**src/rtl/hazard_ctrl_pkg.sv**
```systemverilog
// Shared constants and types for the hazard controller.
package hazard_ctrl_pkg;

  // Register $0 is hard-wired to zero and never creates a dependence.
  localparam logic [4:0] REG_ZERO = 5'd0;

  // Width of the saturating stall-cycle counter.
  localparam int unsigned STALL_TOTAL_W = 16;

  // Number of stall cycles an ID instruction requires.
  typedef enum logic [1:0] {
    STALL_NONE = 2'd0,
    STALL_ONE  = 2'd1,
    STALL_TWO  = 2'd2
  } stall_len_e;

  // Larger of two stall lengths; used when several hazard rules fire at once.
  function automatic stall_len_e stall_max(input stall_len_e a, input stall_len_e b);
    return (a > b) ? a : b;
  endfunction

endpackage

```
**src/rtl/hazard_ctrl_dep_match.sv**
```systemverilog
// Source/destination register comparator with $0 exclusion.
module dep_match
  import hazard_ctrl_pkg::*;
(
  input  logic [4:0] src_i,
  input  logic       src_used_i,
  input  logic [4:0] dst_i,
  output logic       match_o
);

  // A dependence exists only for a used source naming a non-zero destination.
  assign match_o = src_used_i && (src_i == dst_i) && (dst_i != REG_ZERO);

endmodule

```
**src/rtl/hazard_ctrl.sv**
```systemverilog
// Load-use / early-branch hazard controller: computes stall length, drives
// pipeline enables and keeps a saturating count of stall cycles.
module hazard_ctrl
  import hazard_ctrl_pkg::*;
(
  input  logic                     clk,
  input  logic                     reset,
  input  logic [4:0]               ID_Rs,
  input  logic [4:0]               ID_Rt,
  input  logic                     ID_UsesRs,
  input  logic                     ID_UsesRt,
  input  logic                     ID_EarlyUse,
  input  logic                     ID_Redirect,
  input  logic                     EX_MemRead,
  input  logic                     EX_RegWrite,
  input  logic [4:0]               EX_Rd,
  input  logic                     MEM_MemRead,
  input  logic [4:0]               MEM_Rd,
  output logic                     PC_Write,
  output logic                     IFID_Write,
  output logic                     IFID_Flush,
  output logic                     IDEX_Bubble,
  output logic [1:0]               StallCnt,
  output logic [STALL_TOTAL_W-1:0] StallTotal
);

  logic                     ex_rs_hit, ex_rt_hit, mem_rs_hit, mem_rt_hit;
  logic                     ex_hit, mem_hit;
  stall_len_e               need_n;
  logic                     stall;
  logic [1:0]               cnt_q, cnt_d;
  logic [STALL_TOTAL_W-1:0] total_q, total_d;

  dep_match u_ex_rs (
    .src_i      (ID_Rs),
    .src_used_i (ID_UsesRs),
    .dst_i      (EX_Rd),
    .match_o    (ex_rs_hit)
  );

  dep_match u_ex_rt (
    .src_i      (ID_Rt),
    .src_used_i (ID_UsesRt),
    .dst_i      (EX_Rd),
    .match_o    (ex_rt_hit)
  );

  dep_match u_mem_rs (
    .src_i      (ID_Rs),
    .src_used_i (ID_UsesRs),
    .dst_i      (MEM_Rd),
    .match_o    (mem_rs_hit)
  );

  dep_match u_mem_rt (
    .src_i      (ID_Rt),
    .src_used_i (ID_UsesRt),
    .dst_i      (MEM_Rd),
    .match_o    (mem_rt_hit)
  );

  assign ex_hit  = ex_rs_hit  || ex_rt_hit;
  assign mem_hit = mem_rs_hit || mem_rt_hit;

  // Required stall length; only evaluated when no stall is already in progress.
  always_comb begin
    need_n = STALL_NONE;
    if (cnt_q == '0) begin
      if (EX_MemRead && ex_hit)
        need_n = stall_max(need_n, ID_EarlyUse ? STALL_TWO : STALL_ONE);
      if (EX_RegWrite && !EX_MemRead && ex_hit && ID_EarlyUse)
        need_n = stall_max(need_n, STALL_ONE);
      if (MEM_MemRead && mem_hit && ID_EarlyUse)
        need_n = stall_max(need_n, STALL_ONE);
    end
  end

  assign stall = (cnt_q != '0) || (need_n != STALL_NONE);

  // Pipeline control; reset forces free-running values regardless of inputs.
  always_comb begin
    PC_Write    = 1'b1;
    IFID_Write  = 1'b1;
    IFID_Flush  = 1'b0;
    IDEX_Bubble = 1'b0;
    if (reset) begin
      if (stall) begin
        PC_Write    = 1'b0;
        IFID_Write  = 1'b0;
        IDEX_Bubble = 1'b1;
      end else begin
        IFID_Flush  = ID_Redirect;
      end
    end
  end

  // Next-state for the remaining-stall counter and the saturating total.
  always_comb begin
    cnt_d   = '0;
    total_d = total_q;
    if (cnt_q != '0)
      cnt_d = cnt_q - 2'd1;
    else if (need_n != STALL_NONE)
      cnt_d = 2'(need_n) - 2'd1;
    if (stall && (total_q != '1))
      total_d = total_q + STALL_TOTAL_W'(1);
  end

  // State registers.
  always_ff @(posedge clk or negedge reset) begin
    if (!reset) begin
      cnt_q   <= '0;
      total_q <= '0;
    end else begin
      cnt_q   <= cnt_d;
      total_q <= total_d;
    end
  end

  assign StallCnt   = cnt_q;
  assign StallTotal = total_q;

endmodule

```
**config.mk**
```make
export PLATFORM = asap7
export DESIGN_NAME = hazard_ctrl
export DESIGN_NICKNAME = d
export VERILOG_FILES = /design/src/rtl/hazard_ctrl_pkg.sv /design/src/rtl/hazard_ctrl_dep_match.sv /design/src/rtl/hazard_ctrl.sv
export SDC_FILE = /design/constraint.sdc
export NUM_CORES = 1
export LEC_CHECK = 0
export ABC_AREA = 1
export BUFFER_PORTS_ARGS = -buffer_cell BUFx2_ASAP7_75t_R
export CAP_MARGIN = 30
export CORE_MARGIN = 1
export CORE_UTILIZATION = 35
export CORNER = TC
export CTS_BUF_LIST = BUFx4_ASAP7_75t_R BUFx8_ASAP7_75t_R BUFx16f_ASAP7_75t_R
export CTS_CLUSTER_SIZE = 30
export DETAILED_ROUTE_END_ITERATION = 7
export GPL_TIMING_DRIVEN = 0
export SYNTH_ARGS = -nofsm -noshare
export SYNTH_HDL_FRONTEND = slang
export SYNTH_SLANG_ARGS = --single-unit
```
**constraint.sdc**
```tcl
# times in ps, capacitances in fF
create_clock -name clk -period 330 [get_ports clk]
set_input_delay 0 -clock clk [delete_from_list [all_inputs] [get_ports clk]]
set_output_delay 0 -clock clk [all_outputs]
set_load 1 [all_outputs]
```
* Word-level counts from Yosys, hierarchy flattened *
Index checks and enable logic that the tools add are counted.

storage, ports and cells
  bits in registers = 18
  input port bits = 29
  output and inout bits = 22
  word-level logic and storage cells = 53

cells by class
  add/subtract/negate cells = 3
  magnitude comparators = 2
  eq/ne operators = 5
  muxes and demuxes = 17
  reductions and logical operators = 24

operators by type and width
  operator               number
  $mux 2                 11
  $eq 5x5->1             4
  $add 16x1->16 const B  1
  $ne 16x16->1 const B   1
  $logic_and 1x1->1      15
  $reduce_bool 5->1      2
  $mux 1                 6
  $gt 2x1->1 const B     2
  $reduce_bool 2->1      2
  $sub 2x1->2 const B    2
  $logic_or 1x1->1       3
  $logic_not 2->1        1
  $logic_not 1->1        1

* Logic depth before layout (Yosys ltp) *
Gate-level depths: netlist of run 1.

  depth after elaboration = 19
  depth in mapped cells = 10
  depth with buffers taken out = 10

* Hierarchy *
Synthesis of run 1 repeated with hierarchy kept, for this count alone.

unflattened totals
  cell total of the unflattened synthesis = 234
  area, all modules = 29.058 um^2

by module, submodules not included
  module       instances  cells each  area an instance (um^2)  seq. area each (um^2)
  hazard_ctrl  1          162         21.710                   6.823
  dep_match    4          18          1.837                    0.000

* Least setup slack after synthesis of run 1 *
Ideal clock, no wire load.

  kind = flip-flop to flip-flop
  start point = register total_q[0], in the netlist StallTotal[0]
  end point = register total_q[13], in the netlist StallTotal[13]
  library setup time = 23.7 ps
  data arrival time = 273.6 ps
  required time = 306.3 ps
  setup slack = 32.7 ps
  cell stages (with the launch flop) = 10
  path buffers = 1
  clock period less this slack = 297.3 ps
  path through = DFFASRHQNx1 > NOR2x2 > NAND3x2 > NOR3x2 > NAND3x2 > NOR2x2 > NAND3x2 > BUFx6f > AOI21x1 > AOI21x1

on the way
  longest elaborated chain between the ends = 2
  elaborated cells on any way between the ends = 3
  classes of those cells = 1 x add/sub; 1 x eq/ne; 1 x reduce/logical

RTL lines
  item                                                   line                RTL
  from (decl)                                            hazard_ctrl.sv:32   logic [STALL_TOTAL_W-1:0] total_q, total_d;
  from (signal assigned)                                 hazard_ctrl.sv:116  total_q <= total_d;
  branches (longest 2 deep; another with $add 16x1->16)  --

Parallel ways; which one is timed is not known.
A chain may end at the register's enable or synchronous reset.

* Final worst setup path of run 1 *
  start point = register total_q[0], in the netlist StallTotal[0]
  end point = register total_q[9], in the netlist StallTotal[9]

The elaborated chain is that of the path after synthesis.

==> flow_summary.json, run 1 <==
{
  "worstSetupPathType": "flop to flop",
  "status": "finished, final reports clean",
  "clkSlewWorstSetupHoldPaths_ps": 22,
  "gr-total-overflow": 0,
  "antenna_cells": 0,
  "areaGrowthSynthToFinish_pct": 29.7,
  "powerDensity_nw_per_um2": 6030,
  "cp.required_ps": 365,
  "start_kind": "flop",
  "grt_pass1_vias": 1800,
  "dieArea_um2": 111,
  "mostFrequentLayoutCell": "BUFx2",
  "power.total_mw": 0.199,
  "grt_use_m2_pct": 12.2,
  "ys_seq_elements": 18,
  "cp_slowest_cell": "DFFASRHQNx1",
  "max_stage_delay_ps": 81,
  "h-tree-depth": 1,
  "drc": 0,
  "viasPerCell": 5.24,
  "initialDrtViolationCount": 11,
  "worstHoldPathType": "input port to flop",
  "worst_slew_pin_slew_ps": 116,
  "routed_wl_um": 452,
  "post-route-min-period_ps": 312,
  "fin_nets": 292,
  "hold_violations": 0,
  "portBuffers": 50,
  "synth.avg_cell_area_um2": 0.141,
  "start_util_pct": 35.9,
  "drive_above_1_share_pct": 45.4,
  "period_share_pct": 94.5,
  "slew_violations": 0,
  "power_leakage_nw": 26.5,
  "fp.dieH_um": 10.5,
  "drv_cap": 0,
  "max-slew-margin-rel_pct": 63.6,
  "ir_drop_v": 0.00179,
  "wl_per_cell_um": 1.40,
  "root_buffer": "BUFx4",
  "worst-path-max-fanout": 10,
  "numClockSinks": 18,
  "place_hpwl_um": 385,
  "grt_max_degree": 19,
  "synthesis.instances": 180,
  "syn_area_um2": 25.5,
  "routabilityCongestion": 0.515,
  "arrival_ps": 347,
  "die_w_um": 10.5,
  "grt_usage_pct": 5.48,
  "cts_buffers": 3,
  "final_util_pct": 46.5,
  "cts_buffer_depth": 2,
  "synth_warnings": 1,
  "use_m3_pct": 10.5,
  "fp.coreArea_um2": 71.0,
  "ant_nets": 0,
  "async_reset_ff_share_pct": 100,
  "grt_pass1_wl_um": 785,
  "synthDistinctLibCells": 29,
  "tns_ps": 0,
  "fin_worst_skew_ps": 2.45,
  "mostFrequentLayoutCells": "56 x BUFx2, 23 x INVx1, 18 x DFFASRHQNx1, 18 x TIEHIx1, 18 x AOI21x1",
  "ys_seq_area_share_pct": 26.8,
  "crit_path_end_kind": "flop",
  "vias": 1698,
  "num_rows": 31,
  "cts_tree": "built",
  "setup_viol": 0,
  "drtPass1Iterations": 3,
  "busiest_layer": "M2",
  "insertion_delay_ps": 52,
  "io_pins": 51,
  "cp_cell_sequence": "NOR2x2 -> NAND3x2 -> NOR3x2 -> NAND3x2 -> NOR2x2 -> NAND3x2 -> BUFx6f -> AOI21x1 -> NOR2x2",
  "fmax_mhz": 3210,
  "grt.m4_usage_pct": 2.02,
  "cts_resized": 0,
  "grt_setup_unrepaired": "no",
  "dominantRegCellSynth": "DFFASRHQNx1"
}
[worst max-delay path, delay by kind of cell (launching register included)]
family / cells / cell delay (ps)
AND/OR/NAND/NOR: 7 / 163
flip-flops: 1 / 81
buffers and inverters: 1 / 29
AO/OA/AOI/OAI: 1 / 18
[metal layers]
metal	wire, um	part of all wire (%)
M7	0	0
M6	0	0
M5	24	5.3
M4	29	6.4
M3	215	48
M2	182	40
[kinds of logic after synthesis]
logic type | count (synthesis) | synth area share, %
AND/OR/NAND/NOR | 62 | 31.8
other | 1 | 0.172
buffers and inverters | 34 | 7.33
XOR/XNOR | 23 | 14.9
AO/OA/AOI/OAI | 42 | 19.0
flip-flops | 18 | 26.8
[per-stage QoR]
step	hold slack [ps]	setup slack [ps]	instances	instance area (um^2)
2_1_floorplan	-21.2	32.7	197	26.2
3_5_place_dp	16.2	15.5	309	31.7
3_3_place_gp	16.0	18.3	309	31.7
6_report	4.90	18.0	324	33.0
5_1_grt	6.36	1.99	324	33.0
4_1_cts	4.64	15.3	318	32.5
[cells in the mapped netlist, types with 2 or more instances]
master | instances | area (um^2)
AND2x2 | 4 | 0.350
AND2x4 | 4 | 0.583
AND3x1 | 8 | 0.700
AO21x1 | 5 | 0.437
AOI21x1 | 18 | 2.10
DFFASRHQNx1 | 18 | 6.82
INVx1 | 23 | 1.01
INVx2 | 6 | 0.350
INVx3 | 2 | 0.146
NAND2x1 | 11 | 0.962
NAND2x2 | 2 | 0.292
NAND3x1 | 3 | 0.481
NAND3x2 | 5 | 1.46
NOR2x1 | 9 | 0.787
NOR2x2 | 11 | 1.60
NOR3x1 | 3 | 0.481
OAI21x1 | 15 | 1.75
OAI22x1 | 3 | 0.437
XNOR2x1 | 6 | 1.05
XNOR2x2 | 8 | 1.28
XOR2x1 | 2 | 0.350
XOR2x2 | 7 | 1.12
[power by group]
group          internal [mW]  switching, mW  total, mW
Combinational         0.0422         0.0421     0.0843
Sequential            0.0547         0.0118     0.0664
Clock                 0.0266         0.0218     0.0484
[sequential cells by signal (all words and copies together) (netlist names)]
name / cells
StallCnt: 2
StallTotal: 16
[final cells by class]
type | count | area (um^2)
inverter | 32 | 1.65
clock buffer | 4 | 0.481
timing repair buffer | 61 | 4.53
multi-input combinational | 127 | 16.7
tap | 62 | 1.81
buffer | 2 | 0.219
fill | 390 | 37.9
tie | 18 | 0.787
sequential | 18 | 6.82
[path summary, 6_finish.rpt]
check                                      startpoint                    endpoint  slack [ps]  depth (start not counted)
hold reg to reg            StallTotal[15]$_DFFE_PN0P_  StallTotal[15]$_DFFE_PN0P_          56                          1
min in group asynchronous                       reset  StallTotal[14]$_DFFE_PN0P_           6                          4
setup reg to reg            StallTotal[0]$_DFFE_PN0P_   StallTotal[9]$_DFFE_PN0P_          18                          9
setup / recovery            StallTotal[0]$_DFFE_PN0P_   StallTotal[9]$_DFFE_PN0P_          18                          9
hold / removal                               EX_Rd[2]       StallCnt[0]$_DFF_PN0_           5                          5
max in group asynchronous                       reset       StallCnt[0]$_DFF_PN0_         298                          4
[repair_timing]
| action | in CTS | in global routing |
|---|---|---|
| endpoints found under the setup margin | 0 | 5 |
| hold buffers | 5 | 0 |
| endpoints found under the hold margin | 19 | 0 |
| setup buffers | 0 | 6 |
Note: power is estimated with default switching activity, not from simulation.
==> run 2, diff against run 1 <==
--- a/config.mk
+++ b/config.mk
@@ -15,6 +15,7 @@
 export CTS_CLUSTER_SIZE = 30
 export DETAILED_ROUTE_END_ITERATION = 7
 export GPL_TIMING_DRIVEN = 0
+export HOLD_SLACK_MARGIN = 6.0
 export SYNTH_ARGS = -nofsm -noshare
 export SYNTH_HDL_FRONTEND = slang
 export SYNTH_SLANG_ARGS = --single-unit
==> constraint.sdc (replaced) <==
# times in ps, capacitances in fF
create_clock -name clk -period 330 [get_ports clk]
set_input_delay 16.5 -clock clk [delete_from_list [all_inputs] [get_ports clk]]
set_output_delay 16.5 -clock clk [all_outputs]
set_load 1 [all_outputs]
==> flow_summary.json, run 2 (same netlist as run 1, synthesis figures left out) <==
{
  "wl_m2_um": 182,
  "top_layer": "M5",
  "io_pins": 51,
  "cts_buffer_depth": 2,
  "fmax_mhz": 3200,
  "worstHoldPathType": "input port to async pin",
  "portBuffers": 50,
  "grt_pass1_vias": 1786,
  "cp.required_ps": 365,
  "grt_setup_unrepaired": "no",
  "drv_cap": 0,
  "grt_pass1_wl_um": 779,
  "start_util_pct": 35.9,
  "gr-total-overflow": 0,
  "drtPass1Iterations": 3,
  "initialDrtViolationCount": 11,
  "place_hpwl_um": 385,
  "routed_wl_um": 450,
  "worst_slew_pin_slew_ps": 116,
  "worstSetupPathType": "flop to flop",
  "clkSlewWorstSetupHoldPaths_ps": 22,
  "drive_above_1_share_pct": 45.0,
  "ir_drop_v": 0.00180,
  "numClockSinks": 18,
  "antenna_cells": 0,
  "die_w_um": 10.5,
  "largest_reg_flops": 16,
  "period_share_pct": 94.7,
  "whs_ps": 6.98,
  "h-tree-depth": 1,
  "grt_max_degree": 19,
  "fin_nets": 290,
  "start_kind": "flop",
  "wl_m3_um": 214,
  "worst-path-max-fanout": 10,
  "dieArea_um2": 111,
  "areaGrowthSynthToFinish_pct": 29.2,
  "post-route-min-period_ps": 312,
  "power_leakage_nw": 26.5,
  "wl_m4_um": 30,
  "slew_violations": 0,
  "r2r_slack_ps": 18,
  "arrival_ps": 348,
  "max-slew-margin-rel_pct": 63.7,
  "cts_resized": 0,
  "drc": 0,
  "cts_buffers": 3,
  "ant_nets": 0,
  "fin_worst_skew_ps": 2.53,
  "viasPerCell": 5.27,
  "root_buffer": "BUFx4",
  "vias": 1696,
  "fp.dieH_um": 10.5,
  "wl_per_cell_um": 1.40,
  "grt_usage_pct": 5.45,
  "tns_ps": 0,
  "cts_tree": "built",
  "insertion_delay_ps": 52,
  "mostFrequentLayoutCell": "BUFx2",
  "mostFrequentLayoutCells": "53 x BUFx2, 23 x INVx1, 18 x DFFASRHQNx1, 18 x TIEHIx1, 18 x AOI21x1",
  "routabilityCongestion": 0.515,
  "crit_path_end_kind": "flop",
  "setup_viol": 0,
  "num_rows": 31,
  "fp.coreArea_um2": 71.0,
  "powerDensity_nw_per_um2": 6030,
  "hold_violations": 0,
  "status": "finished, final reports clean",
  "fill_cells": 391
}
## run 2: metal layers
metal	up-vias	global-route usage, %
M1	694	-
M2	911	12.1
M3	65	10.4
M4	26	2.06
M5	0	2.10
M6	0	0
M7	-	0
## run 2: layout make-up
class	count	area [um^2]	share of cell area, %
Inverter	32	1.65	5.01
Tap cell	62	1.81	5.50
Buffer	2	0.219	0.665
Sequential cell	18	6.82	20.7
Multi-Input combinational cell	127	16.7	50.8
Tie cell	18	0.787	2.39
Clock buffer	4	0.481	1.46
Timing Repair Buffer	59	4.40	13.4
## run 2: final timing paths
| kind | cells past startpoint | end | start |
|---|---|---|---|
| max | 9 | StallTotal[9]$_DFFE_PN0P_ | StallTotal[0]$_DFFE_PN0P_ |
| min | 3 | StallTotal[14]$_DFFE_PN0P_ | reset |
| max reg2reg | 9 | StallTotal[9]$_DFFE_PN0P_ | StallTotal[0]$_DFFE_PN0P_ |
| min reg2reg | 1 | StallTotal[15]$_DFFE_PN0P_ | StallTotal[15]$_DFFE_PN0P_ |
| max in group asynchronous | 3 | StallCnt[0]$_DFF_PN0_ | reset |
| min in group clk | 5 | StallCnt[0]$_DFF_PN0_ | ID_EarlyUse |
## run 2: timing repair
action                                  CTS  global route
setup buffers                             0             7
endpoints found under the setup margin    0             6
hold buffers                              2             0
endpoints found under the hold margin    18             0
## run 2: critical path, stage by stage, from the launching register on
cell and delay, ps:
DFFASRHQNx1 81, NOR2x2 28, NAND3x2 34, NOR3x2 23, NAND3x2 23, NOR2x2 23, NAND3x2 22, BUFx6f 29
AOI21x1 18, NOR2x2 11
## run 2: power breakdown
group	internal [mW]	switching, mW	total (mW)
logic	0.0417	0.0419	0.0837
registers	0.0547	0.0118	0.0664
clock network	0.0266	0.0217	0.0483
## run 2: per-stage QoR
| stage | instances | setup WS (ps) | total power [mW] | util [%] | instance area (um^2) |
|---|---|---|---|---|---|
| finish | 322 | 17.6 | 0.198 | 46.4 | 32.9 |
| global route | 322 | 1.99 | 0.207 | 46.4 | 32.9 |
| detailed placement | 309 | 15.5 | 0.150 | 44.6 | 31.7 |
| global placement | 309 | 18.3 | 0.149 | 44.6 | 31.7 |
| CTS | 315 | 9.09 | 0.198 | 45.5 | 32.3 |
| floorplan | 197 | 32.7 | 0.126 | - | 26.2 |
